<file path="config.mk">
export PLATFORM = ihp-sg13g2
export DESIGN_NAME = seq_restoring_divider
export DESIGN_NICKNAME = d
export VERILOG_FILES = /design/src/rtl/seq_restoring_divider.sv
export SDC_FILE = /design/constraint.sdc
export NUM_CORES = 1
export LEC_CHECK = 0
export ABC_AREA = 1
export BUFFER_PORTS_ARGS = -buffer_cell sg13g2_buf_2
export CAP_MARGIN = 40
export CORE_MARGIN = 25
export CORE_UTILIZATION = 39
export DETAILED_ROUTE_END_ITERATION = 8
export GPL_ROUTABILITY_DRIVEN = 0
export PLACE_DENSITY = 0.69
export SKIP_LAST_GASP = 1
export SLEW_MARGIN = 20
export SYNTH_ARGS = -nofsm -noshare
export SYNTH_HDL_FRONTEND = slang
export SYNTH_SLANG_ARGS = --single-unit
</file>
<file path="constraint.sdc">
create_clock -name clk -period 2.7 [get_ports clk]
set_clock_uncertainty 0.2 [all_clocks]
set_input_delay 0.54 -clock clk [delete_from_list [all_inputs] [get_ports clk]]
set_output_delay 0.54 -clock clk [all_outputs]
set_load 0.03 [all_outputs]
</file>
<file path="src/rtl/seq_restoring_divider.sv">
// Multi-cycle unsigned restoring divider: one quotient bit per clock via trial subtraction.
// Start/busy/done handshake; results and div_by_zero hold until the next division completes.
//
// state  | meaning
// -------+-----------------------------------------------------------------
// S_IDLE | waiting for start; results from the last division are held
// S_RUN  | one shift/trial-subtract iteration per cycle, cnt counts down
// S_DONE | single-cycle done pulse; start here is accepted as in S_IDLE
module seq_restoring_divider #(
   parameter int WIDTH = 8
) (
   input  logic             clk,
   input  logic             rst,
   input  logic             start,
   input  logic [WIDTH-1:0] dividend,
   input  logic [WIDTH-1:0] divisor,
   output logic             busy,
   output logic             done,
   output logic [WIDTH-1:0] quotient,
   output logic [WIDTH-1:0] remainder,
   output logic             div_by_zero
);

   localparam int CW = $clog2(WIDTH + 1);

   typedef enum logic [1:0] {
      S_IDLE = 2'd0,
      S_RUN  = 2'd1,
      S_DONE = 2'd2
   } state_t;

   state_t           state;
   state_t           state_nxt;

   logic [WIDTH-1:0] prem;
   logic [WIDTH-1:0] qreg;
   logic [WIDTH-1:0] dvsr;
   logic [CW-1:0]    cnt;

   logic             accept;
   logic             dvsr_zero;
   logic             cnt_last;

   logic [WIDTH:0]   prem_shift;
   logic [WIDTH:0]   trial;
   logic             no_borrow;
   logic [WIDTH-1:0] prem_nxt;
   logic [WIDTH-1:0] qreg_nxt;

   assign accept    = start && (state != S_RUN);
   assign dvsr_zero = (divisor == '0);
   assign cnt_last  = (cnt == CW'(1));

   // The kept partial remainder is always below the divisor, so its top bit is
   // zero between iterations; only the shifted value needs the extra bit.
   always_comb begin
      prem_shift = {prem, qreg[WIDTH-1]};
      trial      = prem_shift - {1'b0, dvsr};
      no_borrow  = ~trial[WIDTH];
      prem_nxt   = no_borrow ? trial[WIDTH-1:0] : prem_shift[WIDTH-1:0];
      qreg_nxt   = {qreg[WIDTH-2:0], no_borrow};
   end

   always_ff @(posedge clk) begin
      if (rst) begin
         state <= S_IDLE;
      end else begin
         state <= state_nxt;
      end
   end

   always_comb begin
      state_nxt = state;
      case (state)
         S_IDLE, S_DONE: begin
            if (start) begin
               state_nxt = dvsr_zero ? S_DONE : S_RUN;
            end else begin
               state_nxt = S_IDLE;
            end
         end
         S_RUN: begin
            if (cnt_last) begin
               state_nxt = S_DONE;
            end
         end
         default: state_nxt = S_IDLE;
      endcase
   end

   always_ff @(posedge clk) begin
      if (rst) begin
         prem <= '0;
         qreg <= '0;
         dvsr <= '0;
         cnt  <= '0;
      end else if (accept && !dvsr_zero) begin
         prem <= '0;
         qreg <= dividend;
         dvsr <= divisor;
         cnt  <= CW'(WIDTH);
      end else if (state == S_RUN) begin
         prem <= prem_nxt;
         qreg <= qreg_nxt;
         cnt  <= cnt - CW'(1);
      end
   end

   // Result registers move only when S_DONE is entered.
   always_ff @(posedge clk) begin
      if (rst) begin
         quotient    <= '0;
         remainder   <= '0;
         div_by_zero <= 1'b0;
      end else if (accept && dvsr_zero) begin
         quotient    <= '1;
         remainder   <= dividend;
         div_by_zero <= 1'b1;
      end else if (state == S_RUN && cnt_last) begin
         quotient    <= qreg_nxt;
         remainder   <= prem_nxt;
         div_by_zero <= 1'b0;
      end
   end

   assign busy = (state == S_RUN);
   assign done = (state == S_DONE);

endmodule

</file>
==> out/qor.yml, run 1 <==
final-setup-viol-count: 0
worstPathRequired_ps: 2620
grt_first_pass_wirelength_microns: 14100
cts_setup_buffers: 0
dr.pass1.iters: 4
period_minus_slack_ps: 1980
fillCellCount: 648
tightest_slew_ps: 388
cts_buffer_depth: 2
status: "completed"
start_kind: "flop"
antenna_found_initial: 0
placementRows: 27
netlist.area_leader.share: 0.527
htreeDepth: 3
finalPower_uw: 1510
crit_arrival_ps: 1900
ys_types: 25
cts_hold_buf: 0
relSlewSlack: 0.845
synth_cells: 280
slew_viol_final: 0
io_buffers: 37
antennaDiodeCount: 0
cts.root.buffer_cell: "buf_4"
ys_seq_area_frac: 0.527
fin_tns_setup_ps: 0
drive_gt1_frac: 0.178
path_clk_slew_ps: 50
drv_cap: 0
syn_to_final_growth_pct: 19.7
groute.layer.metal4.usage: 0
grt-ovfl-total: 0
clkLatencyLatePin_ps: 240
cts_tree: "built"
vias_per_cell: 5.55
die_height_microns: 156
core_sq_mm: 0.0107
ant_nets: 0
die-area_sq_mm: 0.0243
avgRoutedWirePerCell_microns: 23.0
rsz0062_at_grt: "no"
hpwl_microns: 7120
numClockSinks: 47
syn_avg_cell_area_sq_um: 15.6
nNetsFinal: 401
post_cts_resized: 0
ios: 38
die_width_microns: 156
grtUsagemetal3: 0.0761
end_kind: "flop"
first_iter_violations: 114
tap_cells: 0
leakagePower_uw: 0.362
drv_fanout: 0
timing.final.crit_share: 0.734
yosys.area.top_type: "dfrbpq_1"
yosys-top-cells-area: "dfrbpq_1 53%, a21oi_1 8.1%, nand2_1 6.5%"
crit_type: "flop to flop"
p_per_area_mw_per_mm2: 289
fin_cells: 381
numCtsBuffers: 9
ys_ff_latch: 47
drt-total-wl_microns: 8770
grt_max_degree: 9
timing.fmax_mhz: 504
vdd_drop_max_uv: 3100
place_inst: 371
finalHoldViolCount: 0
via_count: 2115
busiest_layer: "Metal2"
ys_warn_count: 1
grt_pass1_vias: 2177
grt_use_metal2: 0.142
drc_errors: 0
track_usage: 0.0525
synthesis.area_sq_mm: 0.00437
multi_input_area_sq_mm: 0.00183
regArea_sq_mm: 0.00230
min-delay-path-class: "flop to flop"
start_util: 0.408
cp_max_fo: 7
## cells in the final DEF, fill, tap and decap left out
cell type / count
dfrbpq_1: 47
tiehi: 47
nand2_1: 39
a21oi_1: 39
buf_2: 37
o21ai_1: 29
inv_1: 27
buf_1: 17
a22oi_1: 15
nand2_2: 14
xnor2_1: 13
nor2_1: 12
nand3_1: 11
buf_4: 9
nand2b_1: 6
nor2b_1: 4
a21oi_2: 3
nor4_1: 2
nor2_2: 2
inv_2: 2
and2_1: 1
inv_4: 1
xor2_1: 1
nor3_1: 1
a221oi_1: 1
nand3b_1: 1
## sequential cells by signal (all words and copies together) (netlist names)
name,flops
state,2
div_by_zero,1
remainder,8
dvsr,8
cnt,4
quotient,8
qreg,8
prem,8
## critical path, stage by stage, from the launching register on
cell and delay, ps:
dfrbpq_1 240, nor2_2 60, o21ai_1 130, nand2_1 90, nand2_2 50, nand2_2 50
nand2_2 50, nand2_2 50, nand2_2 50, nand2_2 50, nand2_2 40, nand2_2 50
nand2_2 40, nand2_2 70, nand2_2 50, nand2_2 50, nand2_2 50, buf_1 160
nand2_1 80, o21ai_1 70, nand2_1 110, a21oi_2 70
## path summary, 6_finish.rpt
| kind | from | depth (start not counted) | end | slack [ps] |
|---|---|---|---|---|
| worst max register to register | prem[0]$_SDFFE_PP0P_ | 21 | remainder[2]$_SDFFE_PP0P_ | 720 |
| worst min register to register | quotient[5]$_SDFFE_PP0P_ | 2 | quotient[5]$_SDFFE_PP0P_ | 90 |
| worst max-delay path | prem[0]$_SDFFE_PP0P_ | 21 | remainder[2]$_SDFFE_PP0P_ | 720 |
| worst min-delay path | quotient[5]$_SDFFE_PP0P_ | 2 | quotient[5]$_SDFFE_PP0P_ | 90 |
## cell type report
cell class / instances / share of cell area
clock buffers: 9 / 0.0250
clock inverters: 1 / 0.00104
inverters: 29 / 0.0319
multi-input cells: 194 / 0.349
flip-flops and latches: 47 / 0.440
tie cells: 47 / 0.0652
repair buffers: 54 / 0.0877
## Yosys cell counts, drive strengths merged
library cell and number:
buf 9, nor2b 4, a22oi 15, nor2 14
nand3 11, and2 1, o21ai 29, nor3 1
a221oi 1, nand3b 1, a21oi 42, inv 29
xnor2 13, nand2 53, tiehi 1, dfrbpq 47
nor4 2, xor2 1, nand2b 6
## stage by stage
step,setup slack [ps],area [sq um],utilization,hold WS [ps]
6_report,717,5230,0.488,92.0
5_1_grt,547,5230,0.488,111
4_1_cts,727,5230,0.488,97.4
3_5_place_dp,634,5100,0.475,83.3
3_3_place_gp,645,5100,0.475,86.2
2_1_floorplan,951,4710,-,76.7
## cells by family after synthesis
| family | count (synthesis) | share of synthesized area |
|---|---|---|
| other cells | 1 | 0.00166 |
| simple gates | 93 | 0.180 |
| compound gates | 87 | 0.192 |
| flops | 47 | 0.527 |
| xor+xnor | 14 | 0.0465 |
| buf+inv | 38 | 0.0535 |
## metal layers
layer   wire [microns]  vias to the layer above
Metal5              22                        -
Metal2            4860                      936
Metal3            3650                       41
Metal1               -                     1136
Metal4             233                        2
## power breakdown
group          internal, uW  total [uW]  switching, uW
Sequential              986        1010           19.7
Combinational          78.8         225            146
Clock                   124         281            157
Total                  1190        1510            323
No activity file was read; power rests on OpenSTA's default activity.
==> run 2, diff against run 1 <==
==> constraint.sdc (replaced) <==
create_clock -name clk -period 2 [get_ports clk]
set_clock_uncertainty 0.2 [all_clocks]
set_input_delay 0.4 -clock clk [delete_from_list [all_inputs] [get_ports clk]]
set_output_delay 0.4 -clock clk [all_outputs]
set_load 0.03 [all_outputs]
==> out/qor.yml, run 2 (synthesized netlist as in run 1, its figures left out) <==
clkLatencyLatePin_ps: 230  # was 240 ps
drc_errors: 0  # unchanged
cp_max_fo: 7  # unchanged
die_width_microns: 156  # unchanged
end_kind: "flop"  # unchanged
setup_ws_ps: 123  # was 717 ps
dr_wl_metal3_microns: 3680  # was 3650 microns
dp_worst_setup_slack_ps: 115  # was 634 ps
placementRows: 27  # unchanged
reg2regPathDepth: 21  # unchanged
drive_gt1_frac: 0.184  # was 0.178
io_buffers: 37  # unchanged
cts_tree: "built"  # unchanged
core_sq_mm: 0.0107  # unchanged
timing.final.crit_share: 0.938  # was 0.734
multi_input_area_sq_mm: 0.00183  # unchanged
cts.root.buffer_cell: "buf_4"  # unchanged
drv_cap: 0  # unchanged
drv_fanout: 0  # unchanged
grt-ovfl-total: 0  # unchanged
switchingPower_uw: 433  # was 323 uW
holdPathEnd: "quotient[1]$_SDFFE_PP0P_"  # was quotient[5]$_SDFFE_PP0P_
p_per_area_mw_per_mm2: 388  # was 289 mW/mm^2
final_area_sq_mm: 0.00528  # was 0.00523 sq mm
place_inst: 372  # was 371
wl_metal4_microns: 204  # was 233 microns
min-delay-path-class: "flop to flop"  # unchanged
dpl_cell_area_sq_mm: 0.00511  # was 0.00510 sq mm
status: "completed"  # unchanged
first_iter_violations: 131  # was 114
regArea_sq_mm: 0.00230  # about the same
finish.utilization: 0.492  # was 0.488
die_height_microns: 156  # unchanged
start_kind: "flop"  # unchanged
numCtsBuffers: 9  # unchanged
die-area_sq_mm: 0.0243  # unchanged
avgRoutedWirePerCell_microns: 22.8  # was 23.0 microns
path_clk_slew_ps: 50  # about the same
p_comb_frac: 0.156  # was 0.149
grt_pass1_vias: 2228  # was 2,177
leakagePower_uw: 0.359  # was 0.362 uW
numClockSinks: 47  # unchanged
ant_nets: 0  # unchanged
start_util: 0.408  # unchanged
p_int_uw: 1610  # was 1190 uW
r2r_start: "dvsr[0]$_SDFFE_PP0P_"  # was prem[0]$_SDFFE_PP0P_
final_common_cell: "tiehi"
vdd_drop_max_uv: 5540  # was 3100 uV
cts_hold_buf: 0  # unchanged
syn_to_final_growth_pct: 20.7  # was 19.7%
relSlewSlack: 0.862  # was 0.845
crit_arrival_ps: 1780  # was 1900 ps
vias_per_cell: 5.55  # about the same
tap_cells: 0  # unchanged
antennaDiodeCount: 0  # unchanged
cts_buffer_depth: 2  # unchanged
fin_tns_setup_ps: 0  # unchanged
slew_viol_final: 0  # unchanged
fin_cells: 386  # was 381
nNetsFinal: 406  # was 401
antenna_found_initial: 0  # unchanged
grt_first_pass_wirelength_microns: 13800  # was 14,100 microns
tightest_slew_ps: 347  # was 388 ps
worstPathRequired_ps: 1910  # was 2620 ps
power_frac_seq: 0.664  # was 0.665
track_usage: 0.0508  # was 0.0525
period_minus_slack_ps: 1880  # was 1980 ps
hold_depth: 2  # unchanged
p_clk_frac: 0.180  # was 0.186
grt_max_degree: 9  # unchanged
reg2reg_to: "remainder[1]$_SDFFE_PP0P_"  # was remainder[2]$_SDFFE_PP0P_
final-setup-viol-count: 0  # unchanged
dr.pass1.iters: 5  # was 4
final_cell_mix: "47 x tiehi, 46 x dfrbpq_1, 39 x nand2_1, 39 x a21oi_1, 39 x buf_2"  # was 47 x dfrbpq_1, 47 x tiehi, 39 x nand2_1, 39 x a21oi_1, 37 x buf_2
crit_type: "flop to flop"  # unchanged
rrSetupSlack_ps: 120  # was 720 ps
htreeDepth: 3  # unchanged
wirelength_metal2_microns: 4900  # was 4860 microns
hpwl_microns: 7070  # was 7120 microns
finalHoldViolCount: 0  # unchanged
fillCellCount: 646  # was 648
timing.fmax_mhz: 533  # was 504 MHz
hp-start: "quotient[1]$_SDFFE_PP0P_"  # was quotient[5]$_SDFFE_PP0P_
via_count: 2141  # was 2,115
ios: 38  # unchanged
swShare: 0.211  # was 0.214
drt-total-wl_microns: 8810  # was 8770 microns
-- run 2: final cells by class --
type	count	share of cell area
inverters	29	0.0316
clock buffers	9	0.0248
repair buffers	59	0.0946
multi-input cells	194	0.347
flip-flops and latches	47	0.437
tie cells	47	0.0646
clock inverters	1	0.00103
-- run 2: repair_timing --
item | CTS | global route
endpoints found under the hold margin | 0 | 0
resized for setup | 0 | 2
setup buffers | 0 | 4
endpoints found under the setup margin | 0 | 10
-- run 2: power by group through the flow --
stage               logic, uW  registers (uW)  clock network, uW
floorplan                 217            1370                  0
global placement          297            1370                  0
detailed placement        303            1370                  0
CTS                       305            1360                383
global route              360            1360                420
finish                    319            1360                369
-- run 2: how the worst max path moves through the flow --
stage | depth (start not counted) | slack (ps) | to | startpoint
floorplan | 20 | 330 | remainder[1]$_SDFFE_PP0P_ | dvsr[0]$_SDFFE_PP0P_
finish | 21 | 120 | remainder[1]$_SDFFE_PP0P_ | dvsr[0]$_SDFFE_PP0P_
CTS | 21 | 90 | remainder[6]$_SDFFE_PP0P_ | dvsr[0]$_SDFFE_PP0P_
detailed placement | 21 | 120 | remainder[6]$_SDFFE_PP0P_ | dvsr[0]$_SDFFE_PP0P_
global placement | 21 | 190 | remainder[6]$_SDFFE_PP0P_ | dvsr[0]$_SDFFE_PP0P_
global route | 21 | -30 | remainder[1]$_SDFFE_PP0P_ | dvsr[0]$_SDFFE_PP0P_
-- run 2: metal layers --
| layer | global-route usage | up-vias | share of wire |
|---|---|---|---|
| Metal5 | 0 | - | 0.0027 |
| Metal4 | 0.00151 | 4 | 0.023 |
| Metal2 | 0.133 | 955 | 0.56 |
| Metal3 | 0.0753 | 39 | 0.42 |
| Metal1 | - | 1143 | - |
-- run 2: worst max-delay path, cell delays in order (launching register included) --
cell      delay [ps]
dfrbpq_2         210
inv_4             30
nor2_2            70
o21ai_1           90
nand2_1           60
nand2_2           70
nand2_2           40
nand2_2           60
nand2_2           40
nand2_2           60
nand2_2           40
nand2_2           60
nand2_2           40
nand2_2           60
nand2_2           50
nand2_2           60
nand2_2           40
nand2_2          110
buf_1            100
o21ai_1          120
nand2_1           90
a21oi_2           60
-- run 2: per-stage QoR --
stage | hold slack [ps] | power, uW
6_report | 92.4 | 2050
5_1_grt | 112 | 2140
4_1_cts | 96.7 | 2050
3_5_place_dp | 82.9 | 1680
3_3_place_gp | 80.7 | 1670
2_1_floorplan | 76.7 | 1590
